--- config.mk ---
export PLATFORM = asap7
export DESIGN_NAME = lb_arbiter
export DESIGN_NICKNAME = d
export VERILOG_FILES = /design/src/rtl/lb_arbiter.sv
export SDC_FILE = /design/constraint.sdc
export NUM_CORES = 1
export LEC_CHECK = 0
export BUFFER_PORTS_ARGS = -buffer_cell BUFx2_ASAP7_75t_R
export CAP_MARGIN = 5
export CORE_MARGIN = 0.75
export CORE_UTILIZATION = 32
export CORNER = BC
export DETAILED_ROUTE_END_ITERATION = 8
export PLACE_DENSITY = 0.8
export SYNTH_ARGS = -nofsm -noshare
export SYNTH_HDL_FRONTEND = slang
export SYNTH_SLANG_ARGS = --single-unit
--- constraint.sdc ---
# times in ps, capacitances in fF
create_clock -name clk -period 130 [get_ports clk]
set_input_delay 0 -clock clk [delete_from_list [all_inputs] [get_ports clk]]
set_output_delay 0 -clock clk [all_outputs]
set_load 5 [all_outputs]
--- src/rtl/lb_arbiter.sv ---
// ---------------------------------------------------------------------------
// lb_arbiter
// Two-requester local-bus arbiter. Requester 0 and requester 1 each present
// independent write and read request channels. A single transaction at a time
// is forwarded to the shared bus. When both requesters ask at the same moment,
// the one that was not served last gets the bus.
//
// Optional feature macro: LB_ARB_TIMEOUT_EN
//   defined   : an access left unanswered for TIMEOUT_CYCLES cycles is aborted.
//               The requester receives a completion (read data 0), and
//               timeout_err pulses for one cycle.
//   undefined : accesses wait indefinitely, and timeout_err is tied low.
//
// Ports
//   clk                      rising-edge clock
//   rst                      synchronous, active-low reset
//   mN_waddr/wdata/wstrb     requester N write address, data, byte strobes
//   mN_wen / mN_wready       requester N write request / completion
//   mN_raddr / mN_ren        requester N read address / request
//   mN_rdata / mN_rvalid     requester N read data / completion
//   s_waddr/wdata/wstrb      shared-bus write fields (0 unless writing)
//   s_raddr                  shared-bus read address (0 unless reading)
//   s_wen / s_ren            shared-bus write / read request
//   s_wready / s_rvalid      shared-bus write completion / read data valid
//   s_rdata                  shared-bus read data
//   timeout_err              one-cycle pulse when an access is aborted
// ---------------------------------------------------------------------------
module lb_arbiter #(
    parameter int ADDR_W         = 16,
    parameter int DATA_W         = 32,
    parameter int TIMEOUT_CYCLES = 64
) (
    input  logic                  clk,
    input  logic                  rst,
    input  logic [ADDR_W-1:0]     m0_waddr,
    input  logic [DATA_W-1:0]     m0_wdata,
    input  logic [DATA_W/8-1:0]   m0_wstrb,
    input  logic                  m0_wen,
    output logic                  m0_wready,
    input  logic [ADDR_W-1:0]     m0_raddr,
    input  logic                  m0_ren,
    output logic [DATA_W-1:0]     m0_rdata,
    output logic                  m0_rvalid,
    input  logic [ADDR_W-1:0]     m1_waddr,
    input  logic [DATA_W-1:0]     m1_wdata,
    input  logic [DATA_W/8-1:0]   m1_wstrb,
    input  logic                  m1_wen,
    output logic                  m1_wready,
    input  logic [ADDR_W-1:0]     m1_raddr,
    input  logic                  m1_ren,
    output logic [DATA_W-1:0]     m1_rdata,
    output logic                  m1_rvalid,
    output logic [ADDR_W-1:0]     s_waddr,
    output logic [DATA_W-1:0]     s_wdata,
    output logic [DATA_W/8-1:0]   s_wstrb,
    output logic [ADDR_W-1:0]     s_raddr,
    output logic                  s_wen,
    output logic                  s_ren,
    input  logic                  s_wready,
    input  logic                  s_rvalid,
    input  logic [DATA_W-1:0]     s_rdata,
    output logic                  timeout_err
);

    typedef enum logic [1:0] {
        ST_IDLE = 2'd0,
        ST_WR   = 2'd1,
        ST_RD   = 2'd2
    } state_t;

    state_t state_r;
    state_t state_nxt_s;
    logic   gnt_r;          // requester owning the current transaction
    logic   gnt_nxt_s;
    logic   last_r;         // requester served most recently
    logic   last_nxt_s;
    logic   req0_s;
    logic   req1_s;
    logic   sel_s;
    logic   to_hit_s;       // access has run out of time this cycle

`ifdef LB_ARB_TIMEOUT_EN
    localparam int CNT_W = $clog2(TIMEOUT_CYCLES + 1);
    logic [CNT_W-1:0] to_cnt_r;

    // Access-age counter: held at zero in IDLE, so it restarts on every entry
    // to WR/RD and counts the cycles spent waiting there.
    always_ff @(posedge clk) begin
        if (!rst) begin
            to_cnt_r <= {CNT_W{1'b0}};
        end else if (state_r == ST_IDLE) begin
            to_cnt_r <= {CNT_W{1'b0}};
        end else begin
            to_cnt_r <= to_cnt_r + CNT_W'(1);
        end
    end

    assign to_hit_s = (to_cnt_r == CNT_W'(TIMEOUT_CYCLES));
`else
    assign to_hit_s = 1'b0;
`endif

    assign req0_s = m0_wen | m0_ren;
    assign req1_s = m1_wen | m1_ren;

    // Round-robin choice: a tie goes to the requester not served last.
    always_comb begin
        sel_s = 1'b0;
        if (req0_s && req1_s) begin
            sel_s = ~last_r;
        end else if (req1_s) begin
            sel_s = 1'b1;
        end else begin
            sel_s = 1'b0;
        end
    end

    // State, grant and round-robin history registers.
    always_ff @(posedge clk) begin
        if (!rst) begin
            state_r <= ST_IDLE;
            gnt_r   <= 1'b0;
            last_r  <= 1'b1;
        end else begin
            state_r <= state_nxt_s;
            gnt_r   <= gnt_nxt_s;
            last_r  <= last_nxt_s;
        end
    end

    // Next state plus all bus/requester outputs. The outputs follow the state
    // directly: after a reset the FSM is IDLE, so every output is 0.
    always_comb begin
        state_nxt_s = state_r;
        gnt_nxt_s   = gnt_r;
        last_nxt_s  = last_r;
        s_waddr     = {ADDR_W{1'b0}};
        s_wdata     = {DATA_W{1'b0}};
        s_wstrb     = {(DATA_W/8){1'b0}};
        s_raddr     = {ADDR_W{1'b0}};
        s_wen       = 1'b0;
        s_ren       = 1'b0;
        m0_wready   = 1'b0;
        m1_wready   = 1'b0;
        m0_rvalid   = 1'b0;
        m1_rvalid   = 1'b0;
        m0_rdata    = {DATA_W{1'b0}};
        m1_rdata    = {DATA_W{1'b0}};
        timeout_err = 1'b0;

        case (state_r)
            ST_IDLE: begin
                if (req0_s || req1_s) begin
                    gnt_nxt_s = sel_s;
                    // A requester asking for both is given its write first.
                    if (sel_s ? m1_wen : m0_wen) begin
                        state_nxt_s = ST_WR;
                    end else begin
                        state_nxt_s = ST_RD;
                    end
                end else begin
                    state_nxt_s = ST_IDLE;
                end
            end

            ST_WR: begin
                if (to_hit_s) begin
                    // Abort: bus request already dropped, complete locally.
                    timeout_err = 1'b1;
                    if (gnt_r) begin
                        m1_wready = 1'b1;
                    end else begin
                        m0_wready = 1'b1;
                    end
                    last_nxt_s  = gnt_r;
                    state_nxt_s = ST_IDLE;
                end else begin
                    s_wen   = 1'b1;
                    s_waddr = gnt_r ? m1_waddr : m0_waddr;
                    s_wdata = gnt_r ? m1_wdata : m0_wdata;
                    s_wstrb = gnt_r ? m1_wstrb : m0_wstrb;
                    if (gnt_r) begin
                        m1_wready = s_wready;
                    end else begin
                        m0_wready = s_wready;
                    end
                    if (s_wready) begin
                        last_nxt_s  = gnt_r;
                        state_nxt_s = ST_IDLE;
                    end else begin
                        state_nxt_s = ST_WR;
                    end
                end
            end

            ST_RD: begin
                if (to_hit_s) begin
                    // Abort: completion carries zero data.
                    timeout_err = 1'b1;
                    if (gnt_r) begin
                        m1_rvalid = 1'b1;
                    end else begin
                        m0_rvalid = 1'b1;
                    end
                    last_nxt_s  = gnt_r;
                    state_nxt_s = ST_IDLE;
                end else begin
                    s_ren   = 1'b1;
                    s_raddr = gnt_r ? m1_raddr : m0_raddr;
                    if (gnt_r) begin
                        m1_rvalid = s_rvalid;
                        m1_rdata  = s_rdata;
                    end else begin
                        m0_rvalid = s_rvalid;
                        m0_rdata  = s_rdata;
                    end
                    if (s_rvalid) begin
                        last_nxt_s  = gnt_r;
                        state_nxt_s = ST_IDLE;
                    end else begin
                        state_nxt_s = ST_RD;
                    end
                end
            end

            default: begin
                state_nxt_s = ST_IDLE;
            end
        endcase
    end

endmodule

**Word level (Yosys, flattened, before mapping)**

Cells that the tools add are included.

- Register bits: 4
- Output and inout bits: 139

- Mux-type cells: 33
- Reductions and logical operators: 6
- Equality and inequality tests: 4
- Bitwise logic cells: 3

Operators by type and width:

| operator | number |
|---|---|
| 32-bit two-way mux | 6 |
| 16-bit two-way mux | 4 |
| 1-bit two-way mux | 16 |
| 4-bit two-way mux | 2 |
| 2-bit two-way mux | 3 |
| 2-bit one-hot mux with 3 select lines | 1 |
| 2-bit != test (second input constant) | 2 |
| 3-bit AND reduction | 1 |
| 2-bit by 1-bit equality test with 1-bit output (second input constant) | 1 |
| 2-bit equality test (second input constant) | 1 |
| 2-bit zero test | 1 |
| 1-bit OR | 2 |
| 1-bit one-hot mux with 2 select lines | 1 |
| 2-bit AND reduction | 1 |
| 2-bit nonzero test | 1 |
| 1-bit logical AND | 1 |
| 1-bit logical OR | 1 |
| 1-bit inverter | 1 |

**Logic depth before layout (Yosys ltp)**

Gate-level depths: netlist of the first run.

- Depth in word-level cells: 7
- Gate-level depth with buffers: 6
- Depth with buffers taken out: 4

**Worst setup path after synthesis of the first run**

OpenSTA, ideal clock, no wires.

- Path kind: register -> register
- From: register state_r[1]
- To: register last_r
- Clock period less this slack: 137.4 ps
- Data required time: 115.9 ps
- Arrival: 123.3 ps
- Slack: -7.4 ps
- Library setup time: 14.1 ps
- Stages on the path, launching flop included: 5
- Path through: DFFHQNx1 -> INVx3 -> AND3x4 -> AO221x1 -> NAND3x1

- Word-level cells in the longest chain between the ends: 3

Ends and longest elaborated chain:

| element | line | RTL |
|---|---|---|
| from (decl) | 71 | `state_t state_r;` |
| from (signal assigned) | 125 | `state_r <= state_nxt_s;` |
| 2-bit equality test or 2-bit by 1-bit equality test with 1-bit output (tied branches) | 151 | `case (state_r)` |
| 2-bit != test (no line) or 2-bit nonzero test (tied branches) | - |  |
| 3-bit AND reduction (no line) | - |  |
| to (signal assigned) | 127 | `last_r <= last_nxt_s;` |
| to (decl) | 75 | `logic last_r;` |

Parallel ways exist; a longest one is shown, timed or not.
A chain may end at the register's enable or synchronous reset.

**Final worst setup path of the first run**

- From: register gnt_r
- To: output port m0_rdata[27]

- Word-level cells in the longest chain between the ends: 2

Ends and longest elaborated chain:

| element | line | RTL |
|---|---|---|
| from (decl) | 73 | `logic gnt_r;` |
| from (signal assigned) | 126 | `gnt_r <= gnt_nxt_s;` |
| 32-bit two-way mux | 210 | `if (gnt_r) begin` |
| 32-bit two-way mux | 151 |  |
| to (decl) | 42 | `output logic [DATA_W-1:0] m0_rdata,` |

Every way passes these cells.

==> results of run 1 <==
==> per-layer routing <==
metal / up-vias / GRT usage
M7: - / 0
M6: 0 / 0
M5: 0 / 0.0580
M4: 190 / 0.0514
M3: 442 / 0.229
M2: 2172 / 0.237
M1: 1770 / -
==> state kept, by name, indices dropped and copies added (netlist names) <==
signal,cells
gnt_r,1
state_r,2
last_r,1
==> critical path: cells and delay by family (launching register included) <==
| kind | cells | cell delay, ps |
|---|---|---|
| buf+inv | 4 | 62 |
| simple gates | 2 | 42 |
| flops | 1 | 38 |
==> stage by stage <==
stage          std cells  worst slack (ps)
3_3_place_gp         720             -20.5
4_1_cts              729             -42.3
5_1_grt              745             -49.5
2_1_floorplan        342            -0.791
6_report             745             -44.7
3_5_place_dp         720             -21.7
==> synthesized netlist by cell type <==
cell	n
AND4x1	2
AO221x1	1
AND3x4	1
NAND3x1	1
INVx3	2
BUFx12f	1
AND3x1	35
BUFx4f	5
OA211x2	2
AND2x4	2
OR4x1	1
TIELOx1	1
INVx1	5
OR3x1	2
AO21x1	71
OR2x2	1
NAND2x1	2
AOI21x1	1
AND2x2	170
BUFx3	9
DFFHQNx1	4
BUFx6f	8
OA21x2	2
BUFx2	11
NOR2x1	2
==> kinds of logic (layout without fill, tap and decap cells) <==
kind of cell | Yosys count | count (layout) | synth area share
flip-flops | 4 | 4 | 0.0369
other | 1 | 1 | 0.00138
buffers and inverters | 41 | 372 | 0.126
AO/OA/AOI/OAI | 77 | 77 | 0.219
AND/OR/NAND/NOR | 219 | 219 | 0.617
==> area by class of cell <==
| cell class | instances | area [µm²] |
|---|---|---|
| Clock buffer | 4 | 0.292 |
| Fill cell | 502 | 31.4 |
| Inverter | 7 | 0.379 |
| Multi-Input combinational cell | 296 | 27.9 |
| Sequential cell | 4 | 1.18 |
| Tap cell | 72 | 2.10 |
| Tie cell | 1 | 0.0437 |
| Timing Repair Buffer | 361 | 32.7 |
==> power by group <==
group | total (mW) | leakage, nW | switching, mW | internal, mW
registers | 0.0628 | 0.659 | 0.00599 | 0.0568
clock network | 0.0629 | 0.174 | 0.0227 | 0.0402
logic | 1.11 | 54.9 | 0.497 | 0.615
==> what timing repair did <==
action / in CTS / in global routing
pin swaps: 21 / 27
gates cloned: 2 / 7
resized for setup: 98 / 110
endpoints found under the hold margin: 2 / 0
hold buffers: 2 / 0
setup buffers: 1 / 9
setup endpoints to repair: 140 / 140
==> worst min path at each step <==
stage | startpoint | end | slack [ps] | cells after the start
after floorplan | rst | last_r$_SDFFE_PN1P_ | -5 | 1
after global placement | rst | last_r$_SDFFE_PN1P_ | 13 | 2
after detailed placement | rst | last_r$_SDFFE_PN1P_ | 13 | 2
after CTS | rst | gnt_r$_SDFFE_PN0P_ | 2 | 3
after global routing | rst | gnt_r$_SDFFE_PN0P_ | 3 | 3
final | rst | gnt_r$_SDFFE_PN0P_ | 4 | 3
==> results.cfg, run 1 <==
[die]
dieArea_um2 = 131
ios = 315
initial_core_util = 0.329
chipWidth_um = 11.4
core_um2 = 96.1
rows = 36
die_h_um = 11.4

[drt]
drc_errors = 0
dr.pass1.iters = 2
wl_m2_um = 487
drt-initial-drc-count = 39
routed_via_density = 6.14
dr_wl_m4_um = 180
drt_wl_total_um = 1450
wire_per_inst_um = 1.94
dr_wl_m3_um = 649
ant_nets = 0
vias = 4574
top_layer = M5

[timing]
final_max_slew_viol_count = 0
worst_slew_pin_slew_ps = 26.2
worst_hold_slack_ps = 3.88
setup_viol = 140
setup_tns_ps = -5460
fin_ws_ps = -44.7
rsz0062_at_grt = true
max_freq_mhz = 5720
finalHoldViolCount = 0
fin_crit_ps = 175
finalCritPeriodShare = 1.34
relSlewSlack = 0.918
skew_ps = 0.972

[pwr]
ir_drop_mv = 5.72
power_density_nw_per_um2 = 19100
power_leakage_nw = 55.7
power_mw = 1.24

[global_route]
overflow = 0
grt_pass1_wl_um = 2070
grt_max_degree = 30
track_usage = 0.118
grt_pass1_vias = 4385

[clock_network]
clockBufferDepth = 2
cts.htree.levels = 1
root_buffer = BUFx2
cts-buffers-inserted = 3
path_clk_slew_ps = 8
clkSinkCount = 4
insertion_delay_ps = 26
cts_tree = built

[setup_path]
cp-endpoint = m0_rdata[27]
crit_type = flop to primary output
arrival_ps = 175
start_kind = flop
timing.rr.start = gnt_r$_SDFFE_PN0P_
reg2reg_slack_ps = -28
crit_top_cell = BUFx6f
r2r_end = last_r$_SDFFE_PN1P_
cp_slowest_cell = DFFHQNx1
worst_r2r_path_depth = 6
end_kind = primary output
crit_fanout = 8
crit_chain = BUFx3 > BUFx6f > AND3x4 > BUFx12f > AND2x4 > BUFx6f
cpPeakStageDelay_ps = 38
required_ps = 130
startpoint = gnt_r$_SDFFE_PN0P_

[layout]
drive_gt1_frac = 0.811
layout.cells.most_common_list = BUFx2, AND2x2, AO21x1
nNetsFinal = 850
antenna_cells = 0
final_common_cell = BUFx2
syn_to_final_growth_pct = 105
fin_util = 0.673
final_area_um2 = 64.7

[placed_design]
gp_congestion = 0.591
dpl.hpwl_um = 1120
place.port_buffers = 313
postPlaceCellArea_um2 = 55.9

[yosys]
synthDistinctLibCells = 25
yosysTopAreaCell = AND2x2
syn-num-nets = 518
syn_inst = 342
synthTopCellsByArea = AND2x2, AO21x1, AND3x1
avgSynthCellArea_um2 = 0.0924
ys_seq_area_frac = 0.0369
yosys_warnings = 1
synth_top_area_frac = 0.471
synth-seq-cells = 4
syn-cell-area_um2 = 31.6

[status]
violations = negative setup slack
status = finished with violations

[worst_hold_path]
min_path_type = input pin to flop

[run]
drv_cap = 0
Note: power is estimated with default switching activity, not from simulation.
==> run 2, diff against run 1 <==
--- a/config.mk
+++ b/config.mk
@@ -8,10 +8,10 @@
 export BUFFER_PORTS_ARGS = -buffer_cell BUFx2_ASAP7_75t_R
 export CAP_MARGIN = 5
 export CORE_MARGIN = 0.75
-export CORE_UTILIZATION = 32
+export CORE_UTILIZATION = 35
 export CORNER = BC
 export DETAILED_ROUTE_END_ITERATION = 8
-export PLACE_DENSITY = 0.8
+export PLACE_DENSITY = 0.83
 export SYNTH_ARGS = -nofsm -noshare
 export SYNTH_HDL_FRONTEND = slang
 export SYNTH_SLANG_ARGS = --single-unit
==> constraint.sdc (replaced) <==
# times in ps, capacitances in fF
create_clock -name clk -period 190 [get_ports clk]
set_input_delay 38 -clock clk [delete_from_list [all_inputs] [get_ports clk]]
set_output_delay 38 -clock clk [all_outputs]
set_load 5 [all_outputs]
==> results.cfg, run 2 (same netlist as run 1, synthesis figures left out) <==
[status]
status = finished with violations
violations = negative setup slack

[run]
drv_cap = 0

[setup_path]
start_kind = flop
worst_r2r_path_depth = 6
cp_slowest_cell = DFFHQNx1
cp-endpoint = s_wdata[1]
end_kind = primary output
timing.rr.start = state_r[1]$_SDFF_PN0_
required_ps = 152
crit_chain = INVx1 > AND2x6 > AND2x2 > BUFx6f
startpoint = state_r[0]$_SDFF_PN0_
arrival_ps = 182
cpPeakStageDelay_ps = 43
reg2reg_slack_ps = 23
crit_type = flop to primary output
crit_fanout = 54
r2r_end = last_r$_SDFFE_PN1P_

[die]
die_h_um = 11.0
rows = 34
ios = 315
initial_core_util = 0.364
chipWidth_um = 11.0
core_um2 = 86.8
dieArea_um2 = 121

[global_route]
grt_max_degree = 55
grt_pass1_wl_um = 1950
overflow = 0
grt_pass1_vias = 4242
track_usage = 0.122

[layout]
antenna_cells = 0
reg_top3 = state_r: 2 flops, gnt_r: 1 flops, last_r: 1 flops
final_area_um2 = 65.2
fin_util = 0.751
largest_register_ff_count = 2
syn_to_final_growth_pct = 106
final_common_cell = BUFx2
drive_gt1_frac = 0.806
regMostFlops = state_r
nNetsFinal = 837
layout.cells.most_common_list = BUFx2, AND2x2, AO21x1

[timing]
worst_slew_pin_slew_ps = 91.2
fin_ws_ps = -29.8
relSlewSlack = 0.715
rsz0062_at_grt = true
worst_hold_slack_ps = 22.8
final_max_slew_viol_count = 0
skew_ps = 0.913
fin_crit_ps = 220
setup_viol = 137
max_freq_mhz = 4550
finalCritPeriodShare = 1.16
finalHoldViolCount = 0

[placed_design]
gp_congestion = 0.589
place.port_buffers = 313
place_ws_ps = 5.10
postPlaceCellArea_um2 = 55.1
dpl.hpwl_um = 1100

[drt]
drt_wl_total_um = 1520
wire_per_inst_um = 2.08
vias = 4535
dr.pass1.iters = 4
drc_errors = 0
drt-initial-drc-count = 70
routed_via_density = 6.24
ant_nets = 0

[clock_network]
insertion_delay_ps = 26
path_clk_slew_ps = 7
holdBufCountCts = 0
clockBufferDepth = 2
root_buffer = BUFx2
cts-buffers-inserted = 3
clkSinkCount = 4
cts_tree = built
cts.htree.levels = 1

[pwr]
power_density_nw_per_um2 = 13200
power_leakage_nw = 57.2
ir_drop_mv = 4.05
power_uw = 862

[worst_hold_path]
min_path_type = input pin to flop
[run 2: timing repair]
action                     in CTS  in global routing
resized for setup              66                207
pin swaps                      25                 23
gates cloned                    0                 13
setup endpoints to repair     137                137
setup buffers                   0                  8
[run 2: how the worst min path moves through the flow]
stage,start,endpoint,depth (start not counted)
after global routing,rst,last_r$_SDFFE_PN1P_,2
after global placement,rst,last_r$_SDFFE_PN1P_,2
after floorplan,rst,last_r$_SDFFE_PN1P_,1
after detailed placement,rst,last_r$_SDFFE_PN1P_,2
final,rst,last_r$_SDFFE_PN1P_,2
after CTS,rst,last_r$_SDFFE_PN1P_,2
[run 2: metrics by stage]
step	setup TNS (ps)	instances
after floorplan	0	342
after global placement	0	703
after detailed placement	0	703
after CTS	-2183	706
after global routing	-2758	727
final	-2261	727
[run 2: layout make-up]
| cell class | count | area (µm²) |
|---|---|---|
| fillers | 387 | 21.6 |
| multi-input cells | 300 | 27.4 |
| flip-flops and latches | 4 | 1.17 |
| tie cells | 1 | 0.0437 |
| repair buffers | 344 | 33.9 |
| well taps | 68 | 1.98 |
| clock buffers | 3 | 0.219 |
| inverters | 7 | 0.437 |
[run 2: report_power, final]
group	internal, mW	switching (mW)	total, mW
logic	0.442	0.342	0.784
clock network	0.0208	0.0133	0.0341
registers	0.0386	0.00537	0.0440
total	0.501	0.361	0.862
[run 2: critical path, delay by kind of cell, from the launching register on]
family / cells / cell delay (ps)
simple gates: 2 / 60
flops: 1 / 43
buf+inv: 2 / 27
[run 2: per-layer routing]
layer / up-vias / global-route usage / routed length [µm]
M1: 1750 / - / -
M2: 2160 / 0.226 / 456
M3: 442 / 0.239 / 706
M4: 183 / 0.0655 / 214
M5: 0 / 0.0674 / 137
M6: 0 / 0 / 0
M7: - / 0 / 0
